$ cat config.mk
export PLATFORM = ihp-sg13g2
export DESIGN_NAME = load_store_unit
export DESIGN_NICKNAME = d
export VERILOG_FILES = /design/src/rtl/load_store_unit.sv
export SDC_FILE = /design/constraint.sdc
export NUM_CORES = 1
export LEC_CHECK = 0
export BUFFER_PORTS_ARGS = -buffer_cell sg13g2_buf_4
export CORE_UTILIZATION = 45
export DETAILED_ROUTE_END_ITERATION = 10
export MAX_ROUTING_LAYER = Metal4
export PLACE_DENSITY = 0.69
export SYNTH_ARGS = -nofsm -noshare
export SYNTH_HDL_FRONTEND = slang
export SYNTH_SLANG_ARGS = --single-unit
$ cat constraint.sdc
create_clock -name clk -period 4.6 [get_ports clk]
set_input_delay 0.46 -clock clk [delete_from_list [all_inputs] [get_ports clk]]
set_output_delay 0.46 -clock clk [all_outputs]
set_load 0.05 [all_outputs]
$ cat src/rtl/load_store_unit.sv
// Memory-access/writeback stage: one transaction in flight, valid/ready data bus, aligned and extended writeback.
// Build option MISALIGN_TRAP_EN: misaligned halfword/word accesses fault instead of having their low address bits ignored.
module load_store_unit #(
    parameter int TIMEOUT_CYCLES = 255
) (
    input  logic        clk,
    input  logic        rst_n,
    input  logic        req_valid,
    output logic        req_ready,
    input  logic        mem_read,
    input  logic        mem_write,
    input  logic [2:0]  funct3,
    input  logic [31:0] addr,
    input  logic [31:0] wdata,
    input  logic [4:0]  rd,
    output logic        dbus_valid,
    input  logic        dbus_ready,
    output logic        dbus_we,
    output logic [31:0] dbus_addr,
    output logic [3:0]  dbus_be,
    output logic [31:0] dbus_wdata,
    input  logic        dbus_rvalid,
    input  logic [31:0] dbus_rdata,
    output logic        wb_we,
    output logic [4:0]  wb_rd,
    output logic [31:0] wb_data,
    output logic        done,
    output logic        err
);
    typedef enum logic [1:0] {S_IDLE, S_REQ, S_RESP, S_WB} state_t;
    localparam logic [31:0] TO_LIMIT = 32'(TIMEOUT_CYCLES);

    state_t      state_q, state_d;
    logic [31:0] cnt_q, cnt_d;
    logic        is_load_q, is_load_d;
    logic [2:0]  f3_q, f3_d;
    logic [1:0]  off_q, off_d;
    logic [4:0]  rd_q, rd_d;

    logic        req_ready_q, req_ready_d, dbus_valid_q, dbus_valid_d, dbus_we_q, dbus_we_d;
    logic [31:0] dbus_addr_q, dbus_addr_d, dbus_wdata_q, dbus_wdata_d, wb_data_q, wb_data_d;
    logic [3:0]  dbus_be_q, dbus_be_d;
    logic [4:0]  wb_rd_q, wb_rd_d;
    logic        wb_we_q, wb_we_d, done_q, done_d, err_q, err_d;

    logic        accept, is_mem, ld_ok, st_ok, misal, bad, timeout_hit;
    logic [3:0]  st_be;
    logic [31:0] st_data, ld_val;
    logic [7:0]  ld_byte;
    logic [15:0] ld_half;

    always_comb begin
        accept = req_valid && (state_q == S_IDLE);
        is_mem = mem_read || mem_write;
        ld_ok  = funct3 inside {3'b000, 3'b001, 3'b010, 3'b100, 3'b101};
        st_ok  = funct3 inside {3'b000, 3'b001, 3'b010};
`ifdef MISALIGN_TRAP_EN
        misal  = ((funct3[1:0] == 2'b01) && addr[0]) ||
                 ((funct3[1:0] == 2'b10) && (addr[1:0] != 2'b00));
`else
        misal  = 1'b0;
`endif
        bad = (mem_read && mem_write) || (mem_read && !ld_ok) ||
              (mem_write && !st_ok) || (is_mem && misal);
        timeout_hit = (TIMEOUT_CYCLES != 0) && (cnt_q == TO_LIMIT);
    end

    // Stores replicate the operand across lanes so the byte enables alone pick the target.
    always_comb begin
        case (funct3[1:0])
            2'b00: begin
                st_be   = 4'b0001 << addr[1:0];
                st_data = {4{wdata[7:0]}};
            end
            2'b01: begin
                st_be   = addr[1] ? 4'b1100 : 4'b0011;
                st_data = {2{wdata[15:0]}};
            end
            default: begin
                st_be   = 4'b1111;
                st_data = wdata;
            end
        endcase
    end

    always_comb begin
        case (off_q)
            2'b00:   ld_byte = dbus_rdata[7:0];
            2'b01:   ld_byte = dbus_rdata[15:8];
            2'b10:   ld_byte = dbus_rdata[23:16];
            default: ld_byte = dbus_rdata[31:24];
        endcase
        ld_half = off_q[1] ? dbus_rdata[31:16] : dbus_rdata[15:0];
        case (f3_q)
            3'b000:  ld_val = {{24{ld_byte[7]}}, ld_byte};
            3'b100:  ld_val = {24'd0, ld_byte};
            3'b001:  ld_val = {{16{ld_half[15]}}, ld_half};
            3'b101:  ld_val = {16'd0, ld_half};
            default: ld_val = dbus_rdata;
        endcase
    end

    always_comb begin
        state_d   = state_q;
        cnt_d     = cnt_q;
        is_load_d = is_load_q;
        f3_d      = f3_q;
        off_d     = off_q;
        rd_d      = rd_q;
        case (state_q)
            S_IDLE: if (accept) begin
                is_load_d = mem_read;
                f3_d      = funct3;
                off_d     = addr[1:0];
                rd_d      = rd;
                cnt_d     = '0;
                state_d   = (is_mem && !bad) ? S_REQ : S_WB;
            end
            S_REQ: begin
                if (dbus_ready) begin
                    state_d = is_load_q ? S_RESP : S_WB;
                    cnt_d   = '0;
                end else if (timeout_hit) begin
                    state_d = S_WB;
                end else begin
                    cnt_d = cnt_q + 32'd1;
                end
            end
            S_RESP: begin
                if (dbus_rvalid || timeout_hit) state_d = S_WB;
                else                            cnt_d   = cnt_q + 32'd1;
            end
            default: state_d = S_IDLE;
        endcase
    end

    always_comb begin
        req_ready_d  = (state_d == S_IDLE);
        dbus_valid_d = (state_d == S_REQ);
        dbus_we_d    = dbus_we_q;
        dbus_addr_d  = dbus_addr_q;
        dbus_be_d    = dbus_be_q;
        dbus_wdata_d = dbus_wdata_q;
        wb_rd_d      = wb_rd_q;
        wb_data_d    = wb_data_q;
        wb_we_d      = 1'b0;
        done_d       = 1'b0;
        err_d        = 1'b0;
        case (state_q)
            S_IDLE: if (accept) begin
                if (is_mem && !bad) begin
                    dbus_we_d    = mem_write;
                    dbus_addr_d  = {addr[31:2], 2'b00};
                    dbus_be_d    = mem_write ? st_be : 4'b0000;
                    dbus_wdata_d = mem_write ? st_data : 32'd0;
                end else begin
                    done_d    = 1'b1;
                    err_d     = bad;
                    wb_we_d   = !bad && (rd != 5'd0);
                    wb_rd_d   = rd;
                    wb_data_d = bad ? 32'd0 : addr;
                end
            end
            S_REQ: if (state_d == S_WB) begin
                done_d    = 1'b1;
                err_d     = !dbus_ready;
                wb_rd_d   = rd_q;
                wb_data_d = 32'd0;
            end
            S_RESP: if (state_d == S_WB) begin
                done_d  = 1'b1;
                wb_rd_d = rd_q;
                if (dbus_rvalid) begin
                    wb_we_d   = (rd_q != 5'd0);
                    wb_data_d = ld_val;
                end else begin
                    err_d     = 1'b1;
                    wb_data_d = 32'd0;
                end
            end
            default: ;
        endcase
    end

    always_ff @(posedge clk or negedge rst_n) begin
        if (!rst_n) begin
            state_q      <= S_IDLE;
            cnt_q        <= '0;
            is_load_q    <= 1'b0;
            f3_q         <= '0;
            off_q        <= '0;
            rd_q         <= '0;
            req_ready_q  <= 1'b1;
            dbus_valid_q <= 1'b0;
            dbus_we_q    <= 1'b0;
            dbus_addr_q  <= '0;
            dbus_be_q    <= '0;
            dbus_wdata_q <= '0;
            wb_we_q      <= 1'b0;
            wb_rd_q      <= '0;
            wb_data_q    <= '0;
            done_q       <= 1'b0;
            err_q        <= 1'b0;
        end else begin
            state_q      <= state_d;
            cnt_q        <= cnt_d;
            is_load_q    <= is_load_d;
            f3_q         <= f3_d;
            off_q        <= off_d;
            rd_q         <= rd_d;
            req_ready_q  <= req_ready_d;
            dbus_valid_q <= dbus_valid_d;
            dbus_we_q    <= dbus_we_d;
            dbus_addr_q  <= dbus_addr_d;
            dbus_be_q    <= dbus_be_d;
            dbus_wdata_q <= dbus_wdata_d;
            wb_we_q      <= wb_we_d;
            wb_rd_q      <= wb_rd_d;
            wb_data_q    <= wb_data_d;
            done_q       <= done_d;
            err_q        <= err_d;
        end
    end

    assign req_ready  = req_ready_q;
    assign dbus_valid = dbus_valid_q;
    assign dbus_we    = dbus_we_q;
    assign dbus_addr  = dbus_addr_q;
    assign dbus_be    = dbus_be_q;
    assign dbus_wdata = dbus_wdata_q;
    assign wb_we      = wb_we_q;
    assign wb_rd      = wb_rd_q;
    assign wb_data    = wb_data_q;
    assign done       = done_q;
    assign err        = err_q;
endmodule

==> results.md <==
* CP required at around 4900 ps
* Total routed wirelength at 35.5 mm
* Synth Flop Type: dfrbpq_1
* Metal2 WL at around 17 mm
* Grt total ovfl at 0
* Die Area at 47,300 um2
* Worst skew pair latency at 370 ps
* Num CTS Buffers at 49
* P per Cell Area at 336 nW/um2
* Max-fanout violation count at 1
* Cells on Worst Hold Path at 3
* RSZ-0062 raised after global routing: no
* Gpl congestion at 0.752
* Metal3 Routed Length at approximately 17 mm
* Core Area at 32,300 um2
* Violated checks: max-fanout violations
* Worst Min Path Start: wdata[5]
* Final hold vios at 0
* Pre-CTS setup slack at roughly 2000 ps
* Post-synth top area share at 0.504
* Row count at 47
* Top cell type by total area after synthesis: dfrbpq_1
* Number of diodes at 0
* Hold Crit Class: input pin to register
* CTS tree: built
* Avg WL per Cell at 30.7 um
* Input/output buffers at 219
* Drt via density at ~6.2
* Synth area leaders: dfrbpq_1, mux2_1, o21ai_1
* Final setup fails at 0
* CTS Hold Bufs at 0
* R2r setup slk at 2390 ps
* Clk buf depth at 3
* Fin nets at 1,263
* Final clock skew at 12.1 ps
* Leakage power at about 0.96 uW
* Mapped Avg Cell Area at around 17 um2
* Ys Warns at 1
* Max Slew Vio Count at 0
* DRT Pass-1 Iters at 5
* TNS Setup at 0 ps
* Seq/Total Area, Yosys at 0.504
* Resize count post-CTS at 0
* Initial antenna violation count at 0
* Yosys reg bits at 154
* Synthesized cell area at 15,000 um2
* Vias at 7,185
* Worst IR Drop VDD at ~7.6 mV
* CP startpoint: state_q[0]
* Tot GR Track Use at 0.137
* Worst EP arrival at 2460 ps
* Minimum clock period at about 2200 ps
* Largest net degree at the start of global routing at 17
* Htree depth at 5
* Final WS setup at about 2400 ps
* Ports at 222
* # clock sinks at 154
* Setup Fix Bufs, Post-CTS at 0
* Share of layout cells above drive strength 1 at 0.237
* Die Height at about 220 um
* Status: finished with violations
* Worst-Margin Slew at 522 ps
* Tapcells at 0
* Synthesis-to-layout area growth at 30.6%
* Vias in the first global route at 7,550
* R2R Path Start: state_q[0]
* Max_slew headroom at 0.792
* Clock root cell: buf_8
* CP Launch Type: register
* Netlist cell types at 33
* Final antenna-violating net count at 0
* Final HPWL DP at between 20 and 30 mm
* FF-to-FF path depth at 9
* Setup Crit Path Kind: register to register
* CTS clk-pin slew, worst paths at 30 ps
* Max Freq at 453 MHz
* DRC violation total after the first TritonRoute iteration at 343
* Worst Path Max Fanout at 8
* Residual DRC at 0
* Initial core utilization at 0.463
* Max_cap viols at 0
* Post-Synthesis Cells at 873
* Crit. End Element: register
* Period utilisation layout at 0.480
* Chip width at 217 um
* Metal4 routed WL at 896 um
* First-pass GRT wire length at 54.0 mm
## stage by stage
step                      utilization  area, um2  hold slack [ps]  cells  total power (uW)
final                           0.605      19500              276   1156              6580
after floorplan                     -      15000              270    874              4300
after global routing            0.605      19500              231   1156              6870
after CTS                       0.605      19500              261   1156              6610
after detailed placement        0.557      18000              281   1101              5100
after global placement          0.557      18000              275   1101              5090
## kinds of logic (layout without fill, tap and decap cells)
family / Yosys count / in the layout / share of synthesized area
AND/OR/NAND/NOR: 246 / 246 / 0.148
AO/OA/AOI/OAI: 232 / 232 / 0.150
flip-flops: 154 / 154 / 0.504
buffers and inverters: 140 / 422 / 0.0749
multiplexers: 100 / 100 / 0.123
other: 1 / 2 / 0.000485
## sequential cells by signal, indices dropped and copies added, names as in the netlist, 2 cells and up
name and flops:
cnt_q 32, dbus_wdata 32, wb_data 32, dbus_addr 30, rd_q 5, wb_rd 5
dbus_be 4, f3_q 3, off_q 2, state_q 2
## layout make-up
class                      instances  area (um2)
fill                            1634       12800
timing repair buffer             312        3850
clock inverter                     6        32.7
multi-input combinational        578        6300
inverter                          55         299
tie                                2        14.5
clock buffer                      49        1500
sequential                       154        7540
## synth_stat cells (12+ instances only)
library cell / instances
a22oi_1: 19
a21o_1: 13
and2_1: 18
nor2_1: 24
buf_2: 16
nor4_1: 12
nand4_1: 12
nor2b_1: 12
nand3_1: 55
mux2_1: 99
inv_1: 55
a21oi_1: 52
buf_1: 57
nand2_1: 68
dfrbpq_1: 154
o21ai_1: 137
nor3_1: 12
## final timing paths
kind | endpoint
min reg2reg | dbus_we
max | wb_data[9]
max in group asynchronous | dbus_wdata[12]
min | dbus_wdata[5]
min in group asynchronous | wb_data[28]
max reg2reg | wb_data[9]
## where the power goes
part           internal, uW  total [uW]  switching [uW]
Clock                  1030        1490             454
Combinational           965        2410            1440
Sequential             2480        2680             198
## routing by layer
metal / vias to the layer above / GRT usage / part of all wire
Metal1: 3743 / - / -
Metal2: 3298 / 0.230 / 0.49
Metal3: 144 / 0.170 / 0.48
Metal4: 0 / 0.00177 / 0.025
Metal5: - / - / 0
## critical path, stage by stage (launching register included)
cell and delay [ps]:
dfrbpq_1 220, buf_1 150, nand3_1 90, o21ai_1 100, o21ai_1 110, a221oi_1 460, buf_1 270, buf_1 210
buf_1 260, mux2_1 210
## cells in the final DEF, fill, tap and decap left out, types with 19 or more instances in the layout
cell type	count
buf_4	219
nand3_1	55
buf_1	93
buf_8	33
inv_1	61
nand2_1	68
nor2_1	24
a21oi_1	52
o21ai_1	137
mux2_1	99
a22oi_1	19
dfrbpq_1	154
No activity file was read; power rests on OpenSTA's default activity.
